===== config.mk =====
export PLATFORM = asap7
export DESIGN_NAME = ehgu_rr_arb
export DESIGN_NICKNAME = d
export VERILOG_FILES = /design/src/rtl/ehgu_rr_arb.sv
export SDC_FILE = /design/constraint.sdc
export NUM_CORES = 1
export LEC_CHECK = 0
export BUFFER_PORTS_ARGS = -buffer_cell BUFx2_ASAP7_75t_R
export CORE_MARGIN = 1
export CORE_UTILIZATION = 50
export CORNER = TC
export DETAILED_ROUTE_END_ITERATION = 10
export PLACE_DENSITY = 0.72
export SLEW_MARGIN = 30
export SYNTH_ARGS = -nofsm -noshare
export SYNTH_HDL_FRONTEND = slang
export SYNTH_SLANG_ARGS = --single-unit

===== constraint.sdc =====
# times in ps, capacitances in fF
create_clock -name clk -period 302 [get_ports clk]
set_clock_uncertainty 15 [all_clocks]
set_input_delay 60.4 -clock clk [delete_from_list [all_inputs] [get_ports clk]]
set_output_delay 60.4 -clock clk [all_outputs]
set_load 0.5 [all_outputs]

===== src/rtl/ehgu_rr_arb.sv =====
// ehgu_rr_arb: round-robin arbiter with grant hold, idle gap between owners and watchdog timeout
module ehgu_rr_arb #(
    parameter int NUM_REQ  = 4,
    parameter int MAX_HOLD = 16,
    parameter int ID_W     = $clog2(NUM_REQ)
) (
    input  logic               clk,
    input  logic               rst,
    input  logic [NUM_REQ-1:0] req,
    output logic [NUM_REQ-1:0] gnt,
    output logic               gnt_vld,
    output logic [ID_W-1:0]    gnt_id,
    output logic               timeout,
    output logic               busy
);
    localparam int HW = (MAX_HOLD == 0) ? 1 : $clog2(MAX_HOLD + 1);

    typedef enum logic [1:0] {IDLE, GRANT, RELEASE} state_t;

    state_t             state, state_n;
    logic [ID_W-1:0]    last_ptr, win;
    logic [HW-1:0]      hold_cnt;
    logic [NUM_REQ-1:0] block_mask, elig;
    logic               found, owner_req, expire, revoke;

    assign elig      = req & ~block_mask;
    assign owner_req = req[gnt_id];
    assign expire    = (MAX_HOLD != 0) && (hold_cnt == HW'(MAX_HOLD));
    assign revoke    = (state == GRANT) && owner_req && expire;
    assign gnt_vld   = |gnt;
    assign busy      = state != IDLE;

    // Rotating priority search starting just after the last owner; the smallest offset wins
    always_comb begin
        win   = '0;
        found = 1'b0;
        for (int k = NUM_REQ; k >= 1; k--) begin
            if (elig[(int'(last_ptr) + k) % NUM_REQ]) begin
                win   = ID_W'((int'(last_ptr) + k) % NUM_REQ);
                found = 1'b1;
            end
        end
    end

    // Next state: an owner drop beats a timeout, and RELEASE always returns to IDLE
    always_comb begin
        state_n = state;
        state_n = (state == IDLE)  ? (found ? GRANT : IDLE) :
                  (state == GRANT) ? ((!owner_req || expire) ? RELEASE : GRANT) : IDLE;
    end

    // Grant, ownership bookkeeping and timeout mask registers
    always_ff @(posedge clk) begin
        if (rst) begin
            state      <= IDLE;
            gnt        <= '0;
            gnt_id     <= '0;
            timeout    <= 1'b0;
            last_ptr   <= ID_W'(NUM_REQ - 1);
            hold_cnt   <= '0;
            block_mask <= '0;
        end else begin
            state      <= state_n;
            timeout    <= revoke;
            block_mask <= (block_mask & req) | (revoke ? NUM_REQ'(1) << gnt_id : '0);
            if (state == IDLE && found) begin
                gnt      <= NUM_REQ'(1) << win;
                gnt_id   <= win;
                last_ptr <= win;
                hold_cnt <= HW'(1);
            end else if (state == GRANT && (!owner_req || expire)) begin
                gnt <= '0;
            end else if (state == GRANT && hold_cnt != '1) begin
                hold_cnt <= hold_cnt + HW'(1);
            end
        end
    end
endmodule


==> results of run 1 <==
[final cells by class]
class | count | area, sq um | share of cell area
flip-flops and latches | 20 | 5.83 | 0.329
repair buffers | 21 | 1.63 | 0.0923
inverters | 18 | 0.816 | 0.0461
multi-input cells | 75 | 7.92 | 0.447
clock buffers | 4 | 0.335 | 0.0189
well taps | 40 | 1.17 | 0.0659
[report_power, final]
part | switching (mW) | total [mW] | leakage (nW) | internal, mW
sequential | 0.00726 | 0.0957 | 4.44 | 0.0885
clock | 0.0240 | 0.0403 | 0.341 | 0.0163
combinational | 0.0303 | 0.0593 | 9.39 | 0.0290
total | 0.0615 | 0.195 | 14.2 | 0.134
[synthesized netlist by cell type (all sizes together)]
library cell and instances:
DFFHQN 20, INV 18, AO32 9, NAND2 8, NOR2 7, AND2 6
AO21 6, AND3 5, BUF 5, OA211 5, OA21 5, OAI21 5
OR3 5, AOI21 3, AND4 2, AO31 2, AND5 1, AO221 1
NAND3 1, NOR3 1, OR2 1, OR4 1, OR5 1
[sequential cells by signal, indices dropped and copies added, names as in the netlist]
| register | flops |
|---|---|
| gnt_id | 2 |
| block_mask | 4 |
| timeout | 1 |
| gnt | 4 |
| state | 2 |
| hold_cnt | 5 |
| last_ptr | 2 |
[through the flow]
step | TNS [ps] | area, sq um | setup WS [ps] | total power, mW
after floorplan | 0 | 15.1 | 27.4 | 0.146
after global placement | -4.45 | 17.4 | -4.45 | 0.158
after detailed placement | -7.28 | 17.4 | -7.28 | 0.159
after CTS | 0 | 17.7 | 10.3 | 0.197
after global routing | 0 | 17.7 | 2.85 | 0.202
final | 0 | 17.7 | 9.12 | 0.195
[metal layers]
layer / GRT usage / vias up
M1: - / 457
M2: 0.117 / 598
M3: 0.116 / 53
M4: 0.0305 / 7
M5: 0.0126 / 0
M6: 0 / 0
M7: 0 / -
[critical path: stages, from the launching register on]
cell and delay [ps]:
DFFHQNx1 81, NAND2x1 14, OA211x2 40, OR5x2 77
NAND3x1 27, OA211x2 29
[path summary, 6_finish.rpt]
kind,from,cells after the start,endpoint
worst max register to register,gnt_id[0],5,hold_cnt[0]
worst min-delay path,rst,2,state[0]
worst min register to register,hold_cnt[3],2,hold_cnt[3]
worst max-delay path,gnt_id[0],5,hold_cnt[0]
[logic make-up (layout without fill, tap and decap cells)]
family	after synthesis	after routing	share of synthesized area
compound gates	36	36	0.280
buf+inv	23	43	0.0881
flops	20	20	0.387
simple gates	39	39	0.245
==> impl_metrics.py, run 1 <==
metrics = {
    "run_status": {
        "status": "completed",
    },
    "sta": {
        "layout_min_cycle_time_ps": 293,
        "period_share": 0.970,
        "holdWs_ps": 13.3,
        "slew_viol_final": 0,
        "relSlewSlack": 0.770,
        "hold_viol": 0,
        "tightest_slew_ps": 73.7,
        "fmax_ghz": 3.41,
        "rsz0062_at_grt": "no",
        "setup_viol": 0,
    },
    "pwr": {
        "p_leak_nw": 14.2,
        "worst_ir_drop_vdd_uv": 5990,
        "power-per-cell-area_nw_per_um2": 11000,
    },
    "floorplan": {
        "rows": 20,
        "ios": 15,
        "die_h_um": 7.49,
        "fp.dieW_um": 7.49,
        "dieArea_sq_um": 56.1,
        "core_area_sq_um": 29.5,
        "start_util": 0.511,
    },
    "global_route": {
        "grt_pass1_wl_um": 420,
        "grt_use_total": 0.0565,
        "grt_max_degree": 12,
        "grt_pass1_vias": 1060,
        "grt_overflow": 0,
    },
    "finish": {
        "final_util": 0.601,
        "syn_to_final_growth_pct": 17.5,
        "final_cell_mix": "DFFHQNx1, INVx1, BUFx2",
        "antenna_cells": 0,
        "nets": 145,
        "final_common_cell": "DFFHQNx1",
        "fillCellCount": 156,
        "drive_gt1_frac": 0.348,
        "final_cells": 178,
    },
    "logic_synthesis": {
        "syn_area_sq_um": 15.1,
        "synth_nets": 124,
        "synth_top_area_frac": 0.387,
        "ys_ff_latch": 20,
        "synth_top_cell_by_area": "DFFHQNx1",
        "ys_warn_count": 1,
        "ys_types": 26,
        "yosys-top-cells-area": "DFFHQNx1, AO32x1, INVx1",
        "ys_seq_area_frac": 0.387,
        "avgSynthCellArea_sq_um": 0.128,
        "synth_cells": 118,
    },
    "critical_path": {
        "cp_data_arrival_time_ps": 317,
        "cp-start-kind": "register",
        "crit_path_end_kind": "register",
        "crit_type": "reg2reg",
        "worstPathRequired_ps": 326,
        "path_max_fanout": 10,
        "r2r_setup_slack_ps": 9,
    },
    "detailed_routing": {
        "final_antenna_net_count": 0,
        "drc_errors": 0,
        "dr.first_iter.drc_count": 32,
        "top_layer_used": "M5",
        "routedWlPerCell_um": 1.43,
        "finalWirelength_um": 255,
        "route.m4.wl_um": 21,
        "drt_pre_antenna_iters": 3,
        "vias": 1115,
        "m2Wirelength_um": 100,
        "routed-wl-m3_um": 129,
        "viasPerCell": 6.26,
    },
    "placement": {
        "place_congestion": 0.498,
        "dp_cells": 174,
        "hpwl_um": 202,
        "port_buffers": 14,
    },
    "clocking": {
        "hold_buffers": 0,
        "clock_tree.buffer_depth": 2,
        "postCtsSetupBuffers": 0,
        "cts_tree": "done",
        "post_cts_resized": 1,
        "cts_made_buffers": 3,
        "clockRootBuffer": "BUFx2",
        "cts.htree.levels": 1,
        "cts.clk_slew.worst_paths_ps": 34,
        "insertion_delay_ps": 47,
        "cts_num_sinks": 20,
    },
    "flow_run": {
        "max_cap_viol_count": 0,
    },
    "worst_hold_path": {
        "hold_path_class": "in2reg",
    },
}
(Power assumes the default switching activity.)
==> inputs of run 2 (changes only) <==
CORE_ASPECT_RATIO = 0.8   (was not set)
MAX_ROUTING_LAYER = M5   (was not set)
==> run 2 against run 1 <==
Net effect:
- clock power about the same
- design area decreased by 2.0%
- total power decreased by 0.15%
- global-route usage increased by 1.9 points
- register-to-register slack about the same
- combinational power decreased by 2%
- via count decreased by 0.99%
- routed wire length decreased by 0.39%
- critical path type unchanged
- largest power group unchanged
==> impl_metrics.py, run 2 (synthesis gave the netlist of run 1 again) <==
metrics = {
    "finish": {
        "final_cells": 170,
        "final_cell_mix": "DFFHQNx1, INVx1, BUFx2",
        "final_common_cell": "DFFHQNx1",
        "largest-register": "hold_cnt",
        "largestRegisters": "hold_cnt x5, block_mask x4, gnt x4",
        "fillCellCount": 146,
        "nets": 143,
        "largest_reg_flops": 5,
        "seq_area_sq_um": 5.83,
        "antenna_cells": 0,
        "syn_to_final_growth_pct": 15.2,
        "multiInputGateArea_sq_um": 7.92,
        "drive_gt1_frac": 0.338,
    },
    "sta": {
        "fmax_ghz": 3.40,
        "layout_min_cycle_time_ps": 294,
        "period_share": 0.974,
        "slew_viol_final": 0,
        "rsz0062_at_grt": "no",
        "fin_setup_tns_ps": 0,
        "relSlewSlack": 0.763,
        "hold_viol": 0,
        "tightest_slew_ps": 75.8,
        "fin_ws_ps": 7.95,
        "setup_viol": 0,
    },
    "critical_path": {
        "reg2reg_from": "gnt_id[1]",
        "max_stage_delay_ps": 78,
        "reg2reg_depth": 5,
        "r2r_setup_slack_ps": 8,
        "cp-start-kind": "register",
        "cp_data_arrival_time_ps": 319,
        "critPathSlowestCell": "DFFHQNx1",
        "crit_path_start": "gnt_id[1]",
        "worstPathRequired_ps": 327,
        "crit_type": "reg2reg",
        "regToRegEndpoint": "hold_cnt[0]",
        "path_max_fanout": 10,
        "crit_path_end_kind": "register",
        "crit_path_frequent_cell": "OA211x2",
        "path_cells": "INVx3 -> OA211x2 -> OR5x2 -> NAND3x1 -> OA211x2",
    },
    "run_status": {
        "status": "completed",
    },
    "clocking": {
        "cts_made_buffers": 3,
        "postCtsSetupBuffers": 0,
        "cts.htree.levels": 1,
        "cts_num_sinks": 20,
        "clock_tree.buffer_depth": 2,
        "cts.clk_slew.worst_paths_ps": 36,
        "clockRootBuffer": "BUFx2",
        "hold_buffers": 0,
        "cts_tree": "done",
        "insertion_delay_ps": 47,
    },
    "worst_hold_path": {
        "hold_path_end": "state[0]",
        "hold_path_class": "in2reg",
        "min_path_cells": 2,
        "hold_start": "rst",
    },
    "floorplan": {
        "core_area_sq_um": 28.0,
        "start_util": 0.538,
        "ios": 15,
        "fp.dieW_um": 8.14,
        "rows": 17,
        "die_h_um": 6.91,
        "dieArea_sq_um": 56.2,
    },
    "detailed_routing": {
        "viasPerCell": 6.49,
        "dr.first_iter.drc_count": 25,
        "final_antenna_net_count": 0,
        "routedWlPerCell_um": 1.49,
        "drt_pre_antenna_iters": 2,
        "finalWirelength_um": 254,
        "vias": 1104,
        "drc_errors": 0,
    },
    "flow_run": {
        "max_cap_viol_count": 0,
    },
    "pwr": {
        "worst_ir_drop_vdd_uv": 2460,
        "power_mw": 0.195,
        "p_leak_nw": 13.9,
        "power-per-cell-area_nw_per_um2": 11200,
    },
    "global_route": {
        "grt_max_degree": 12,
        "grt_pass1_wl_um": 428,
        "grt_use_total": 0.0760,
        "grt_overflow": 0,
        "grt_pass1_vias": 1011,
    },
    "placement": {
        "dp_cells": 166,
        "place_congestion": 0.520,
        "port_buffers": 14,
        "hpwl_um": 202,
        "dp_slack_ps": -6.35,
    },
}
## run 2: cell count changes in the layout (fill, tap and decap cells not counted)
cell,before,now
BUFx3,7,5
## run 2: where the power goes
part | total, mW | internal, mW | switching (mW) | leakage (nW)
registers | 0.0962 | 0.0885 | 0.00772 | 4.44
clock network | 0.0406 | 0.0163 | 0.0243 | 0.341
logic | 0.0583 | 0.0282 | 0.0301 | 9.13
## run 2: area by class of cell
class | count | share of cell area
multi-input combinational | 75 | 0.456
sequential | 20 | 0.336
timing repair buffer | 19 | 0.0840
tap | 34 | 0.0571
inverter | 18 | 0.0471
clock buffer | 4 | 0.0193
## run 2: worst max path at each step
| stage | slack, ps | cells past startpoint | end |
|---|---|---|---|
| 6_report | 8 | 5 | hold_cnt[0] |
| 5_1_grt | 2 | 5 | hold_cnt[0] |
| 4_1_cts | 9 | 5 | hold_cnt[0] |
| 3_5_place_dp | -6 | 6 | hold_cnt[0] |
| 3_3_place_gp | -6 | 6 | hold_cnt[0] |
| 2_1_floorplan | 27 | 6 | hold_cnt[0] |
## run 2: metrics by stage
| stage | utilization | cell area, sq um | hold WS [ps] |
|---|---|---|---|
| after floorplan | - | 15.1 | 52.3 |
| after global placement | 0.607 | 17.0 | 54.8 |
| after detailed placement | 0.607 | 17.0 | 54.6 |
| after CTS | 0.619 | 17.4 | 11.4 |
| after global routing | 0.619 | 17.4 | 11.5 |
| final | 0.619 | 17.4 | 12.2 |
## run 2: worst max-delay path: cells and delay by family (launching register included)
family / cells / cell delay (ps)
AOI/OAI and AO/OA: 2 / 74
DFF: 1 / 78
buffers and inverters: 1 / 17
and+or+nand+nor: 2 / 103
## run 2: layer usage
metal	track usage	vias to the layer above	wire length, um
M7	-	-	0
M6	-	0	0
M5	0.00992	0	4
M4	0.0249	12	20
M3	0.111	57	116
M2	0.138	582	111
M1	-	453	-
## run 2: what timing repair did
| action | CTS | global route |
|---|---|---|
| endpoints found under the hold margin | 0 | 0 |
| setup endpoints to repair | 1 | 0 |
| gates resized for setup | 1 | 0 |
==> inputs of run 3 (changes only) <==
CORE_UTILIZATION = 56   (was 50)
GPL_TIMING_DRIVEN = 1   (was not set)
PLACE_DENSITY = 0.79   (was 0.72)
==> run 3 against run 2 <==
Net effect:
- via count shrank 2.3%
- total power decreased by 3.9%
- global-route usage increased by 0.73 points
- critical path depth unchanged
- first-iteration DRC count down 32%
- fmax rose by 0.76%
- design area down 0.92%
- clock power down 20%
- core utilization grew 7.6 points
- routed wire length shrank 2.0%
- sequential share of layout area rose by 0.40 points
- hold slack better by 1.8 ps
- largest cell class unchanged
==> impl_metrics.py, run 3 (synthesis gave the netlist of run 1 again) <==
metrics = {
    "run_status": {
        "status": "completed",
    },
    "floorplan": {
        "start_util": 0.609,
        "dieArea_sq_um": 51.8,
        "die_h_um": 6.64,
        "rows": 16,
        "ios": 15,
        "core_area_sq_um": 24.7,
        "fp.dieW_um": 7.80,
    },
    "critical_path": {
        "crit_path_start": "gnt_id[0]",
        "worstPathRequired_ps": 321,
        "cp_data_arrival_time_ps": 311,
        "reg2reg_depth": 5,
        "regToRegEndpoint": "hold_cnt[0]",
        "cp-endpoint": "hold_cnt[0]",
        "path_cells": "NAND2x1 -> OA211x2 -> OR5x2 -> NAND3x1 -> OA211x2",
        "crit_path_end_kind": "register",
        "path_max_fanout": 10,
        "crit_type": "reg2reg",
        "reg2reg_from": "gnt_id[0]",
        "r2r_setup_slack_ps": 10,
        "crit_path_frequent_cell": "OA211x2",
        "cp-start-kind": "register",
        "max_stage_delay_ps": 78,
        "critPathSlowestCell": "DFFHQNx2",
    },
    "global_route": {
        "grt_use_total": 0.0833,
        "grt_pass1_vias": 991,
        "grt_pass1_wl_um": 414,
        "grt_overflow": 0,
        "grt_max_degree": 14,
    },
    "placement": {
        "port_buffers": 14,
        "hpwl_um": 201,
        "dp_slack_ps": -7.86,
        "place_congestion": 0.510,
    },
    "sta": {
        "period_share": 0.966,
        "fin_setup_tns_ps": 0,
        "holdWs_ps": 14.1,
        "relSlewSlack": 0.750,
        "hold_viol": 0,
        "slew_viol_final": 0,
        "fin_ws_ps": 10.2,
        "fmax_ghz": 3.43,
        "tightest_slew_ps": 80.1,
        "layout_min_cycle_time_ps": 292,
        "setup_viol": 0,
        "rsz0062_at_grt": "no",
    },
    "detailed_routing": {
        "viasPerCell": 6.46,
        "final_antenna_net_count": 0,
        "routedWlPerCell_um": 1.49,
        "dr.first_iter.drc_count": 17,
        "finalWirelength_um": 249,
        "vias": 1079,
        "drt_pre_antenna_iters": 4,
        "drc_errors": 0,
    },
    "finish": {
        "nets": 143,
        "final_util": 0.695,
        "drive_gt1_frac": 0.341,
        "syn_to_final_growth_pct": 14.1,
        "final_common_cell": "DFFHQNx1",
        "largestRegisters": "hold_cnt x5, block_mask x4, gnt x4",
        "largest-register": "hold_cnt",
        "largest_reg_flops": 5,
        "antenna_cells": 0,
        "fillCellCount": 126,
        "final_cell_mix": "DFFHQNx1, INVx1, BUFx2",
    },
    "clocking": {
        "clock_tree.buffer_depth": 2,
        "cts_num_sinks": 20,
        "cts.htree.levels": 1,
        "insertion_delay_ps": 46,
        "cts_tree": "done",
        "cts_made_buffers": 3,
        "clockRootBuffer": "BUFx2",
        "cts.clk_slew.worst_paths_ps": 32,
    },
    "worst_hold_path": {
        "hold_start": "rst",
        "hold_path_class": "in2reg",
    },
    "pwr": {
        "p_leak_nw": 13.9,
        "power_mw": 0.188,
        "power-per-cell-area_nw_per_um2": 10900,
        "worst_ir_drop_vdd_uv": 5680,
    },
    "flow_run": {
        "max_cap_viol_count": 0,
    },
}
[run 3: worst max-delay path, delay by kind of cell (launching register included)]
family,cells,cell delay [ps]
and+or+nand+nor,3,117
DFF,1,78
AOI/OAI and AO/OA,2,69
[run 3: layout make-up]
class	instances	area, sq um	share of cell area
tap	32	0.933	0.0543
multi-input combinational	75	7.92	0.461
timing repair buffer	19	1.46	0.0848
clock buffer	3	0.219	0.0127
inverter	18	0.816	0.0475
sequential	20	5.85	0.340
[run 3: repair_timing]
action / in CTS / in global routing
gates resized for setup: 1 / 1
endpoints found under the setup margin: 1 / 1
setup buffers: 0 / 1
hold buffers: 0 / 0
[run 3: layer usage]
layer / GRT usage / routed length (um)
M2: 0.138 / 96
M3: 0.123 / 118
M4: 0.0271 / 21
M5: 0.0252 / 13
M6: - / 0
M7: - / 0
[run 3: report_power, final]
| group | internal [mW] | switching (mW) |
|---|---|---|
| Sequential | 0.0887 | 0.00734 |
| Clock | 0.0104 | 0.0221 |
| Combinational | 0.0286 | 0.0303 |
| Total | 0.128 | 0.0598 |
[run 3: worst min path at each step]
stage | to | slack (ps) | depth (start not counted)
floorplan | hold_cnt[3] | 52 | 2
global placement | hold_cnt[3] | 55 | 2
detailed placement | hold_cnt[3] | 56 | 2
CTS | state[0] | 13 | 2
global route | state[0] | 11 | 2
finish | state[0] | 14 | 2
[run 3: per-stage QoR]
step	cells	cell area (sq um)
floorplan	118	15.1
global placement	163	16.9
detailed placement	163	16.9
CTS	166	17.1
global route	167	17.2
finish	167	17.2
